<file path="src/rtl/axi_interconnect_pkg.sv">
// Types and constants shared by the AXI read and write interconnect paths.
package axi_interconnect_pkg;

  typedef enum logic [1:0] {
    ARBITRATE     = 2'd0,
    ISSUE_ADDRESS = 2'd1,
    ACTIVE_BURST  = 2'd2
  } burst_state_t;

  localparam logic [31:0] M1_BASE_ADDRESS_DEFAULT = 32'hfffee000;

endpackage

</file>
<file path="src/rtl/axi_rr_arbiter2.sv">
// Two-way round-robin arbiter; last_grant is updated only when a grant is taken.
module axi_rr_arbiter2 (
  input  logic       clk,
  input  logic       reset,
  input  logic [1:0] req,
  input  logic       advance,
  output logic       grant,
  output logic       last_grant
);

  logic r_last_grant;

  always_ff @(posedge clk or posedge reset) begin
    if (reset) begin
      r_last_grant <= 1'b1;
    end else if (advance) begin
      r_last_grant <= grant;
    end
  end

  always_comb begin
    grant = 1'b0;
    unique case (req)
      2'b01:   grant = 1'b0;
      2'b10:   grant = 1'b1;
      2'b11:   grant = ~r_last_grant;
      default: grant = 1'b0;
    endcase
  end

  assign last_grant = r_last_grant;

endmodule

</file>
<file path="src/rtl/axi_read_interconnect.sv">
// 2x2 AXI read router, one burst in flight. Optional counters under AXI_READ_STATS_EN.
module axi_read_interconnect
  import axi_interconnect_pkg::*;
#(
  parameter int unsigned DATA_WIDTH      = 32,
  parameter logic [31:0] M1_BASE_ADDRESS = M1_BASE_ADDRESS_DEFAULT
) (
  input  logic                  clk,
  input  logic                  reset,
`ifdef AXI_READ_STATS_EN
  output logic [31:0]           rd_bursts_0,
  output logic [31:0]           rd_bursts_1,
  output logic [31:0]           rd_beats,
`endif
  input  logic [31:0]           s0_araddr,
  input  logic [7:0]            s0_arlen,
  input  logic                  s0_arvalid,
  output logic                  s0_arready,
  output logic                  s0_rvalid,
  input  logic                  s0_rready,
  output logic [DATA_WIDTH-1:0] s0_rdata,
  input  logic [31:0]           s1_araddr,
  input  logic [7:0]            s1_arlen,
  input  logic                  s1_arvalid,
  output logic                  s1_arready,
  output logic                  s1_rvalid,
  input  logic                  s1_rready,
  output logic [DATA_WIDTH-1:0] s1_rdata,
  output logic [31:0]           m0_araddr,
  output logic [7:0]            m0_arlen,
  output logic                  m0_arvalid,
  input  logic                  m0_arready,
  input  logic                  m0_rvalid,
  output logic                  m0_rready,
  input  logic [DATA_WIDTH-1:0] m0_rdata,
  output logic [31:0]           m1_araddr,
  output logic [7:0]            m1_arlen,
  output logic                  m1_arvalid,
  input  logic                  m1_arready,
  input  logic                  m1_rvalid,
  output logic                  m1_rready,
  input  logic [DATA_WIDTH-1:0] m1_rdata
);

  burst_state_t          r_state, w_state_next;
  logic                  r_tgt, w_tgt_next;
  logic [31:0]           r_addr, w_addr_next;
  logic [7:0]            r_remaining, w_remaining_next;
  logic [1:0]            w_req;
  logic                  w_advance, w_arb_grant, w_last_grant;
  logic [31:0]           w_sel_addr;
  logic [7:0]            w_sel_len;
  logic                  w_m_arready_sel, w_m_rvalid_sel, w_s_rready_sel, w_beat;
  logic [DATA_WIDTH-1:0] w_m_rdata_sel;

  assign w_req     = {s1_arvalid, s0_arvalid};
  assign w_advance = (r_state == ARBITRATE) && (w_req != 2'b00);

  // last_grant is captured on the same edge as the burst, so it serves as the held grant.
  axi_rr_arbiter2 u_arb (
    .clk        (clk),
    .reset      (reset),
    .req        (w_req),
    .advance    (w_advance),
    .grant      (w_arb_grant),
    .last_grant (w_last_grant)
  );

  assign w_sel_addr      = w_arb_grant ? s1_araddr : s0_araddr;
  assign w_sel_len       = w_arb_grant ? s1_arlen : s0_arlen;
  assign w_m_arready_sel = r_tgt ? m1_arready : m0_arready;
  assign w_m_rvalid_sel  = r_tgt ? m1_rvalid : m0_rvalid;
  assign w_m_rdata_sel   = r_tgt ? m1_rdata : m0_rdata;
  assign w_s_rready_sel  = w_last_grant ? s1_rready : s0_rready;
  assign w_beat          = (r_state == ACTIVE_BURST) && w_m_rvalid_sel && w_s_rready_sel;

  always_ff @(posedge clk or posedge reset) begin
    if (reset) begin
      r_state     <= ARBITRATE;
      r_tgt       <= 1'b0;
      r_addr      <= '0;
      r_remaining <= '0;
    end else begin
      r_state     <= w_state_next;
      r_tgt       <= w_tgt_next;
      r_addr      <= w_addr_next;
      r_remaining <= w_remaining_next;
    end
  end

  always_comb begin
    w_state_next     = r_state;
    w_tgt_next       = r_tgt;
    w_addr_next      = r_addr;
    w_remaining_next = r_remaining;
    s0_arready = 1'b0;
    s1_arready = 1'b0;
    s0_rvalid  = 1'b0;
    s1_rvalid  = 1'b0;
    s0_rdata   = '0;
    s1_rdata   = '0;
    m0_arvalid = 1'b0;
    m1_arvalid = 1'b0;
    m0_araddr  = '0;
    m1_araddr  = '0;
    m0_arlen   = '0;
    m1_arlen   = '0;
    m0_rready  = 1'b0;
    m1_rready  = 1'b0;
    unique case (r_state)
      ARBITRATE: begin
        if (w_advance) begin
          // No acceptance while reset holds the state registers.
          s0_arready       = ~reset & ~w_arb_grant;
          s1_arready       = ~reset & w_arb_grant;
          w_addr_next      = w_sel_addr;
          w_remaining_next = w_sel_len;
          w_tgt_next       = (w_sel_addr >= M1_BASE_ADDRESS);
          w_state_next     = ISSUE_ADDRESS;
        end
      end
      ISSUE_ADDRESS: begin
        if (r_tgt) begin
          m1_arvalid = 1'b1;
          m1_araddr  = r_addr;
          m1_arlen   = r_remaining;
        end else begin
          m0_arvalid = 1'b1;
          m0_araddr  = r_addr;
          m0_arlen   = r_remaining;
        end
        if (w_m_arready_sel) w_state_next = ACTIVE_BURST;
      end
      ACTIVE_BURST: begin
        if (w_last_grant) begin
          s1_rvalid = w_m_rvalid_sel;
          s1_rdata  = w_m_rdata_sel;
        end else begin
          s0_rvalid = w_m_rvalid_sel;
          s0_rdata  = w_m_rdata_sel;
        end
        if (r_tgt) m1_rready = w_s_rready_sel;
        else       m0_rready = w_s_rready_sel;
        if (w_beat) begin
          if (r_remaining == 8'd0) w_state_next = ARBITRATE;
          else                     w_remaining_next = r_remaining - 8'd1;
        end
      end
      default: w_state_next = ARBITRATE;
    endcase
  end

`ifdef AXI_READ_STATS_EN
  logic [31:0] r_bursts_0, r_bursts_1, r_beats;

  always_ff @(posedge clk or posedge reset) begin
    if (reset) begin
      r_bursts_0 <= '0;
      r_bursts_1 <= '0;
      r_beats    <= '0;
    end else if (w_beat) begin
      r_beats <= r_beats + 32'd1;
      if (r_remaining == 8'd0) begin
        if (w_last_grant) r_bursts_1 <= r_bursts_1 + 32'd1;
        else              r_bursts_0 <= r_bursts_0 + 32'd1;
      end
    end
  end

  assign rd_bursts_0 = r_bursts_0;
  assign rd_bursts_1 = r_bursts_1;
  assign rd_beats    = r_beats;
`endif

endmodule
</file>
<file path="config.mk">
export PLATFORM = asap7
export DESIGN_NAME = axi_read_interconnect
export DESIGN_NICKNAME = d
export VERILOG_FILES = /design/src/rtl/axi_interconnect_pkg.sv /design/src/rtl/axi_rr_arbiter2.sv /design/src/rtl/axi_read_interconnect.sv
export SDC_FILE = /design/constraint.sdc
export NUM_CORES = 1
export LEC_CHECK = 0
export ABC_CLOCK_PERIOD_IN_PS = 250
export BUFFER_PORTS_ARGS = -buffer_cell BUFx2_ASAP7_75t_R
export CORE_AREA = 1 1 12.7 12.9
export CORNER = BC
export DETAILED_ROUTE_END_ITERATION = 8
export DIE_AREA = 0 0 13.7 13.9
export PLACE_DENSITY_LB_ADDON = 0.15
export SETUP_SLACK_MARGIN = 15.0
export SKIP_LAST_GASP = 1
export SYNTH_ARGS = -nofsm -noshare
export SYNTH_HDL_FRONTEND = slang
export SYNTH_SLANG_ARGS = --single-unit
</file>
<file path="constraint.sdc">
# times in ps, capacitances in fF
create_clock -name clk -period 250 [get_ports clk]
set_input_delay 50 -clock clk [delete_from_list [all_inputs] [get_ports clk]]
set_output_delay 50 -clock clk [all_outputs]
set_load 2 [all_outputs]
</file>
==> results.json, run 1 <==
{
  "status": "finished with violations",
  "violations": "negative setup slack",
  "fin_crit_sh_pct": 104,
  "stdcell_count": 986,
  "whs_path_depth": 2,
  "cts_max_level": 2,
  "ctsHoldBuffers": 0,
  "die-area_um2": 190,
  "synth_top_area_share_pct": 27.5,
  "vdd_ir_drop_max_mv": 9.38,
  "drive_above_1_share_pct": 57.3,
  "synthAdderAreaFrac_pct": 0,
  "cts_buffer_depth": 2,
  "die_h_um": 13.9,
  "synth_area_um2": 60.6,
  "synth.area.top_cells": "DFFASRHQNx1 (28%), NOR2x1 (14%), AND3x1 (11%)",
  "start_util_pct": 44.7,
  "core_area_um2": 135,
  "grt_max_degree": 45,
  "r2r_cells": 8,
  "yosysTopAreaCell": "DFFASRHQNx1",
  "synth.distinct_cells": 30,
  "yosys_warnings": 1,
  "wl_um": 2270,
  "synthTopCellsByCount": "NOR2x1 (97), AND3x1 (75), AO21x1 (48), BUFx2 (48), AND2x2 (45)",
  "syn_inst": 528,
  "worstPathCellList": "BUFx10 > OR3x2 > BUFx12f > NOR2x1 > BUFx2",
  "insertion_delay_ps": 43,
  "r2r_start": "u_arb.last_grant$_DFFE_PP1P_",
  "worstSetupStartpoint": "r_tgt$_DFFE_PP0P_",
  "crit_type": "reg -> out",
  "cts_buffers": 5,
  "ys.flop_type": "DFFASRHQNx1",
  "synth-xor-area-share_pct": 0.265,
  "ios": 306,
  "cap_violations": 0,
  "fin_crit_ps": 259,
  "async_flop_share_pct": 100,
  "grt_setup_unrepaired": "true",
  "ant_nets": 0,
  "dp_cells": 933,
  "drc_errors": 0,
  "cts-root-buf": "BUFx4",
  "syn_avg_cell_area_um2": 0.115,
  "tightest_slew_ps": 112,
  "power.total_mw": 2.68,
  "ys_ff_latch": 44,
  "slew_headroom_pct": 65.0,
  "cpPeakStageDelay_ps": 54,
  "hold_path_class": "in -> reg",
  "stdcell_area_um2": 98.7,
  "synth-compound-area-share_pct": 23.9,
  "grt_first_pass_wirelength_um": 3360,
  "viasPerCell": 7.06,
  "cp_slowest_cell": "DFFASRHQNx1",
  "drtIter0Drc": 107,
  "cp.required_ps": 200,
  "endpoint_kind": "primary output",
  "clock-sinks": 44,
  "leakage_nw": 65.5,
  "syn_to_final_growth_pct": 63.1,
  "cellPowerDensity_nw_per_um2": 27100,
  "synth_comb_area_leader": "simple AND/OR/NAND/NOR gates",
  "wl_per_cell_um": 2.30,
  "min-delay-start": "s0_araddr[7]",
  "skew_ps": 2.70,
  "vias": 6960,
  "io_buffers": 305,
  "synth-seq-area-share_pct": 27.5,
  "fin_hold_ws_ps": 19.7,
  "nets": 1053,
  "fmaxAchievable_mhz": 3860,
  "cp_max_fo": 19,
  "crit_path_start_kind": "register",
  "dr.pass1.iters": 4,
  "grt_pass1_vias": 6539,
  "dpl_cell_area_um2": 85.7,
  "maxSlewViolCount": 0,
  "synth.most_common_cell": "NOR2x1",
  "setup-tns-final_ps": -425,
  "gp_congestion": 0.618,
  "yosys.area_share.simple_pct": 39.2,
  "grt_usage_pct": 13.7,
  "dp_hpwl_um": 1640,
  "num_antenna_cells": 0,
  "arrival_ps": 209,
  "rows": 43,
  "hold_viol": 0,
  "fin_ws_ps": -9.38,
  "setup_viol": 129,
  "die_w_um": 13.7,
  "grt_overflow_total": 0,
  "clk_pin_slew_ps": 19,
  "cts_tree": "done"
}
[cells by family after synthesis]
group | after synthesis
XOR/XNOR | 1
buffers and inverters | 84
flip-flops | 44
AO/OA/AOI/OAI | 130
AND/OR/NAND/NOR | 268
other | 1
[registers in the layout, indices dropped and copies added, names as in the netlist]
name	flops
r_addr	32
r_remaining	8
r_state	2
r_tgt	1
u_arb.last_grant	1
[through the flow]
stage / util [%] / setup WS [ps]
global route: 72.9 / -14.0
detailed placement: 63.3 / 30.5
floorplan: - / 17.3
finish: 72.9 / -9.38
CTS: 69.5 / -6.65
global placement: 63.3 / 32.7
[critical path: cells and delay by family (launching register included)]
family                 cells  cell delay (ps)
buffers and inverters      3               60
DFF                        1               54
and+or+nand+nor            2               42
[worst paths after layout]
kind / endpoint / slack (ps)
worst max-delay path: m1_araddr[25] / -9
worst min-delay path: r_addr[7]$_DFFE_PP0P_ / 20
worst max register to register: r_addr[31]$_DFFE_PP0P_ / 30
worst min register to register: r_addr[30]$_DFFE_PP0P_ / 48
max in group asynchronous: u_arb.last_grant$_DFFE_PP1P_ / 156
min in group asynchronous: r_addr[7]$_DFFE_PP0P_ / 37
[area by class of cell]
cell class	instances	area (um^2)
Fill cell	676	36.7
Multi-Input combinational cell	399	41.4
Tap cell	86	2.51
Sequential cell	44	16.7
Clock buffer	7	0.816
Inverter	30	1.39
Clock inverter	1	0.0729
Timing Repair Buffer	375	34.0
Tie cell	44	1.92
[cells in the final DEF, fill, tap and decap left out, drive strengths merged]
cell and instances:
BUF 382, NOR2 98, AND3 75, AO21 49, AND2 45, DFFASRHQN 44
TIEHI 44, INV 31, OA211 26, NAND2 22, AOI21 20, AO221 16
OR3 12, AND4 6, OA21 6, OR2 4, AO32 4, OR4 3
AND5 3, AOI22 2, OAI21 2, AO22 2, OA31 1, XOR2 1
AOI211 1, AOI221 1
[metal layers]
metal	part of all wire (%)	routed length (um)	GRT usage (%)	up-vias
M6	0	0	0	0
M5	6.2	140	5.41	0
M4	17	383	8.29	138
M7	0	0	0	-
M2	31	697	26.8	3591
M3	46	1050	26.8	717
M1	-	-	-	2514
[power breakdown]
group	switching, mW	internal, mW	leakage [nW]
Clock	0.0886	0.0822	0.701
Sequential	0.232	0.461	5.18
Combinational	0.877	0.936	59.6
[repair_timing]
action / CTS / global route
endpoints found under the setup margin: 152 / 152
resized for setup: 134 / 85
gates cloned: 15 / 1
setup buffers: 21 / 8
pin swaps: 14 / 7
Note: power is estimated with default switching activity, not from simulation.
==> run 2, diff against run 1 <==
--- a/config.mk
+++ b/config.mk
@@ -7,12 +7,12 @@
 export LEC_CHECK = 0
 export ABC_CLOCK_PERIOD_IN_PS = 250
 export BUFFER_PORTS_ARGS = -buffer_cell BUFx2_ASAP7_75t_R
-export CORE_AREA = 1 1 12.7 12.9
+export CORE_AREA = 2 2 13.7 13.9
 export CORNER = BC
 export DETAILED_ROUTE_END_ITERATION = 8
-export DIE_AREA = 0 0 13.7 13.9
+export DIE_AREA = 0 0 15.7 15.9
 export PLACE_DENSITY_LB_ADDON = 0.15
-export SETUP_SLACK_MARGIN = 15.0
+export SETUP_SLACK_MARGIN = 40.0
 export SKIP_LAST_GASP = 1
 export SYNTH_ARGS = -nofsm -noshare
 export SYNTH_HDL_FRONTEND = slang
==> run 2 against run 1 <==
  * The run still ends with negative setup slack unresolved
  * Non-clock buffer count grew 5
  * First-iteration DRC count rose by 100%
  * Sequential power is 2% lower
  * Clock power hardly changed
  * Global-route usage shrank 2.2 points
  * Register-to-register slack improved by 9 ps
  * Fmax up 1.4%
  * Clock skew is essentially flat
  * Hold slack worse by 13 ps
  * Sequential share of layout area shrank 0.26 points
  * Largest cell class unchanged
==> results.json, run 2 (same netlist as run 1, synthesis figures left out) <==
{
  "grt_overflow_total": 0,
  "ctsHoldBuffers": 0,
  "layout_common_cells": "BUFx2 (235), BUFx3 (91), AND3x1 (75)",
  "start_util_pct": 44.9,
  "hold_path_class": "in -> async",
  "grt_usage_pct": 11.4,
  "cp.required_ps": 200,
  "reg_top3": "r_addr (32), r_remaining (8), r_state (2)",
  "leakage_nw": 69.9,
  "switching_share_pct": 45.4,
  "stdcell_count": 993,
  "power.total_mw": 2.48,
  "wl_um": 2660,
  "violations": "negative setup slack",
  "fin_ws_ps": -5.91,
  "internal-power_mw": 1.36,
  "cellPowerDensity_nw_per_um2": 24800,
  "dr.pass1.iters": 4,
  "viasPerCell": 7.08,
  "setup_viol": 101,
  "cts-root-buf": "BUFx4",
  "drive_above_1_share_pct": 56.8,
  "grt_pass1_vias": 6325,
  "tightest_slew_ps": 76.9,
  "arrival_ps": 206,
  "die-area_um2": 250,
  "fmaxAchievable_mhz": 3910,
  "fillers": 683,
  "ios": 306,
  "critical_path.top_delay_family": "buffers and inverters",
  "largest-register": "r_addr",
  "cap_violations": 0,
  "slew_headroom_pct": 76.0,
  "seqCellArea_um2": 16.7,
  "cts_buffers": 5,
  "crit_path_start_kind": "register",
  "dp_cells": 930,
  "crit_type": "reg -> out",
  "stdcell_area_um2": 100,
  "worstPathCellList": "INVx2 > BUFx3 > OR3x2 > BUFx4f > NOR2x1 > BUFx2",
  "cpPeakStageDelay_ps": 48,
  "cts_max_level": 2,
  "gp_congestion": 0.619,
  "cts_tree": "done",
  "dp_hpwl_um": 1940,
  "fin_crit_sh_pct": 102,
  "num_antenna_cells": 0,
  "grt_max_degree": 46,
  "clk_pin_slew_ps": 19,
  "endpoint_kind": "primary output",
  "drc_errors": 0,
  "clockPowerShare_pct": 7.0,
  "syn_to_final_growth_pct": 65.6,
  "cp_max_fo": 10,
  "largest_reg_flops": 32,
  "maxSlewViolCount": 0,
  "vdd_ir_drop_max_mv": 10.5,
  "cp_num_buf_inv": 4,
  "final_common_cell": "BUFx2",
  "die_w_um": 15.7,
  "hold_viol": 0,
  "p_switching_mw": 1.13,
  "dpl_cell_area_um2": 85.3,
  "core_area_um2": 135,
  "io_buffers": 305,
  "multi_input_area_um2": 41.8,
  "insertion_delay_ps": 43,
  "grt_first_pass_wirelength_um": 3600,
  "skew_ps": 2.74,
  "cp_slowest_cell": "DFFASRHQNx1",
  "rows": 43,
  "clock-sinks": 44,
  "fin_crit_ps": 256,
  "nets": 1060,
  "drtIter0Drc": 218,
  "grt_setup_unrepaired": "true",
  "ant_nets": 0,
  "die_h_um": 15.9,
  "cts_buffer_depth": 2,
  "pwr-share-seq_pct": 27.2,
  "wl_per_cell_um": 2.68,
  "vias": 7026,
  "combPwrFrac_pct": 65.8,
  "status": "finished with violations",
  "setup-tns-final_ps": -272
}
-- run 2: cell types whose count changed in the layout (fill, tap and decap cells not counted), sizes merged --
cell	before	now
BUF	382	387
OA21	6	7
OA31	1	2
-- run 2: cell type report --
type	instances	area share, %
sequential	44	16.6
tie	44	1.92
inverter	30	1.42
clock inverter	1	0.0727
clock buffer	7	0.858
multi-input combinational	401	41.7
tap	86	2.50
timing repair buffer	380	34.9
-- run 2: path summary, 6_finish.rpt --
kind	end	slack, ps	startpoint	depth (start not counted)
worst min-delay path	r_addr[7]$_DFFE_PP0P_	7	reset	2
worst min register to register	r_addr[24]$_DFFE_PP0P_	45	r_addr[24]$_DFFE_PP0P_	1
worst max-delay path	m0_araddr[12]	-6	r_state[1]$_DFFE_PP0P_	6
min in group clk	r_addr[28]$_DFFE_PP0P_	20	s1_araddr[28]	3
worst max register to register	r_remaining[0]$_DFFE_PP0P_	39	r_tgt$_DFFE_PP0P_	9
max in group asynchronous	u_arb.last_grant$_DFFE_PP1P_	176	reset	3
-- run 2: what timing repair did --
item / in CTS / in global routing
gates resized for setup: 116 / 108
setup buffers: 18 / 16
cloned: 8 / 13
pin swaps: 8 / 33
endpoints found under the setup margin: 187 / 182
-- run 2: worst reg2reg max path, stage delays in order, from the launching register on --
cell and delay [ps]:
DFFASRHQNx1 44, BUFx6f 18, INVx4 11, BUFx6f 15, BUFx12f 14, BUFx6f 13, AOI21x1 11, OA31x2 26
OR4x1 28, OA211x2 27
-- run 2: power groups by stage --
stage	combinational (mW)	sequential, mW	clock (mW)
after floorplan	1.04	0.624	0
after global placement	1.32	0.656	0
after detailed placement	1.34	0.661	0
after CTS	1.47	0.658	0.175
after global routing	1.69	0.685	0.183
final	1.64	0.676	0.174
-- run 2: routing by layer --
layer / global-route usage [%] / share of wire, % / routed length, um / vias to the layer above
M7: 0 / 0 / 0 / -
M6: 0 / 0 / 0 / 0
M5: 4.85 / 6.7 / 179 / 0
M4: 10.7 / 21 / 571 / 143
M3: 20.3 / 43 / 1140 / 767
M2: 21.0 / 29 / 773 / 3583
M1: - / - / - / 2533
-- run 2: per-stage QoR --
stage	setup WS, ps	hold WS [ps]	utilization, %
floorplan	32.6	41.8	-
global placement	30.2	44.1	63.3
detailed placement	27.1	44.6	63.3
CTS	0.356	6.19	68.7
global route	-13.7	5.48	74.4
finish	-5.91	6.85	74.4
==> run 3, diff against run 2 <==
--- a/config.mk
+++ b/config.mk
@@ -12,6 +12,7 @@
 export DETAILED_ROUTE_END_ITERATION = 8
 export DIE_AREA = 0 0 15.7 15.9
 export PLACE_DENSITY_LB_ADDON = 0.15
+export RECOVER_POWER = 50
 export SETUP_SLACK_MARGIN = 40.0
 export SKIP_LAST_GASP = 1
 export SYNTH_ARGS = -nofsm -noshare
==> run 3 against run 2 <==
  * The flow still finishes with violations (negative setup slack)
  * Clock skew is 0.20 ps higher
  * Sequential power is essentially flat
  * Global-route usage is the same
  * Largest power group unchanged
  * Critical path depth stayed put
  * Sequential share of layout area hardly changed
  * Clock power is essentially flat
  * Combinational power about the same
==> results.json, run 3 (same netlist as run 1, synthesis figures left out) <==
{
  "violations": "negative setup slack",
  "fin_ws_ps": -6.30,
  "skew_ps": 2.94,
  "grt_setup_unrepaired": "true",
  "hold_viol": 0,
  "grt_pass1_vias": 6325,
  "fin_crit_ps": 256,
  "cts_buffer_depth": 2,
  "cp.required_ps": 200,
  "utilization_pct": 74.4,
  "cpPeakStageDelay_ps": 44,
  "dp_cells": 930,
  "cp_common_cell": "BUFx6f",
  "cts_max_level": 2,
  "die_w_um": 15.7,
  "status": "finished with violations",
  "critical_path.top_delay_family": "buffers and inverters",
  "cellPowerDensity_nw_per_um2": 24800,
  "crit_type": "reg -> out",
  "cts_tree": "done",
  "cts_buffers": 5,
  "wl_m3_um": 1140,
  "worstPathCellList": "BUFx6f > OR3x2 > BUFx6f > BUFx16f > NOR2x1 > BUFx2",
  "wl_um": 2660,
  "hold_path_class": "in -> async",
  "drive_above_1_share_pct": 56.7,
  "wl_m4_um": 573,
  "setup_viol": 105,
  "dp_hpwl_um": 1940,
  "final_common_cell": "BUFx2",
  "cp_slowest_cell": "DFFASRHQNx1",
  "layout_common_cells": "BUFx2 (237), BUFx3 (89), AND3x1 (75)",
  "syn_to_final_growth_pct": 65.6,
  "fmaxAchievable_mhz": 3900,
  "worstSetupStartpoint": "r_tgt$_DFFE_PP0P_",
  "gp_congestion": 0.619,
  "insertion_delay_ps": 43,
  "nets": 1060,
  "fillers": 685,
  "wl_per_cell_um": 2.68,
  "clk_pin_slew_ps": 20,
  "dr.pass1.iters": 4,
  "largest-register": "r_addr",
  "drt-m2-wl_um": 773,
  "cp_max_fo": 6,
  "io_buffers": 305,
  "rows": 43,
  "arrival_ps": 206,
  "tightest_slew_ps": 77.7,
  "start_util_pct": 44.9,
  "grt_first_pass_wirelength_um": 3600,
  "ant_nets": 0,
  "stdcell_count": 993,
  "pre_cts_slack_ps": 27.1,
  "r2r_start": "r_tgt$_DFFE_PP0P_",
  "grt_overflow_total": 0,
  "maxSlewViolCount": 0,
  "slew_headroom_pct": 75.7,
  "viasPerCell": 7.08,
  "clock-sinks": 44,
  "cts-root-buf": "BUFx4",
  "fin_crit_sh_pct": 103,
  "cap_violations": 0,
  "num_antenna_cells": 0,
  "leakage_nw": 69.8,
  "endpoint_kind": "primary output",
  "grt_usage_pct": 11.4,
  "ios": 306,
  "crit_path_start_kind": "register",
  "die-area_um2": 250,
  "grt_max_degree": 46,
  "ctsHoldBuffers": 0,
  "reg_top3": "r_addr (32), r_remaining (8), r_state (2)",
  "die_h_um": 15.9,
  "drc_errors": 0,
  "vias": 7027,
  "largest_reg_flops": 32,
  "vdd_ir_drop_max_mv": 10.4,
  "cp_num_buf_inv": 4,
  "drtIter0Drc": 220,
  "core_area_um2": 135
}
run 3: changes by cell type in the layout (fill, tap and decap cells not counted):
cell and change:
BUFx2 +2, BUFx3 -2, INVx1 +1, INVx2 -1
run 3: repair_timing:
action | in CTS | in global routing
hold endpoints to repair | 0 | 0
gates cloned | 8 | 13
setup buffers | 18 | 16
setup endpoints to repair | 187 | 182
pin swaps | 8 | 33
gates resized for setup | 116 | 108
run 3: area by class of cell:
| type | instances | area (um^2) | share of cell area (%) |
|---|---|---|---|
| inverters | 30 | 1.41 | 1.41 |
| well taps | 86 | 2.51 | 2.50 |
| clock inverters | 1 | 0.0729 | 0.0727 |
| repair buffers | 380 | 35.0 | 34.9 |
| clock buffers | 7 | 0.860 | 0.858 |
| flip-flops and latches | 44 | 16.7 | 16.6 |
| tie cells | 44 | 1.92 | 1.92 |
| multi-input cells | 401 | 41.8 | 41.7 |
run 3: stage by stage:
step	hold WS, ps	power (mW)	cell area (um^2)	TNS, ps
finish	14.8	2.48	100	-296
global route	13.6	2.56	100	-1195
CTS	6.19	2.30	92.6	0
detailed placement	44.6	2.00	85.3	0
global placement	44.1	1.98	85.3	0
floorplan	41.8	1.67	62.5	0
run 3: per-layer routing:
layer,GRT usage [%],share of wire (%),vias to the layer above
M2,21.0,29,3572
M4,10.7,22,143
M5,4.85,6.7,0
M7,0,0,-
M6,0,0,0
M3,20.3,43,779
M1,-,-,2533
run 3: path summary, 6_finish.rpt:
| check | endpoint | cells after the start | slack [ps] |
|---|---|---|---|
| worst max-delay path | m1_araddr[22] | 6 | -6 |
| min in group clk | r_addr[28]$_DFFE_PP0P_ | 3 | 19 |
| worst max register to register | r_remaining[0]$_DFFE_PP0P_ | 9 | 39 |
| worst min register to register | r_addr[28]$_DFFE_PP0P_ | 1 | 45 |
| worst min-delay path | r_addr[7]$_DFFE_PP0P_ | 2 | 15 |
| max in group asynchronous | u_arb.last_grant$_DFFE_PP1P_ | 3 | 151 |
run 3: power breakdown:
| group | switching (mW) | internal (mW) | total (mW) |
|---|---|---|---|
| registers | 0.214 | 0.461 | 0.675 |
| clock network | 0.0893 | 0.0861 | 0.175 |
| logic | 0.826 | 0.808 | 1.63 |
| total | 1.13 | 1.36 | 2.48 |
run 3: worst register-to-register path: stages (launching register included):
cell	delay, ps
DFFASRHQNx1	44
BUFx6f	18
INVx4	11
BUFx6f	15
BUFx12f	14
BUFx6f	13
AOI21x1	11
OA31x2	26
OR4x1	28
OA211x2	27
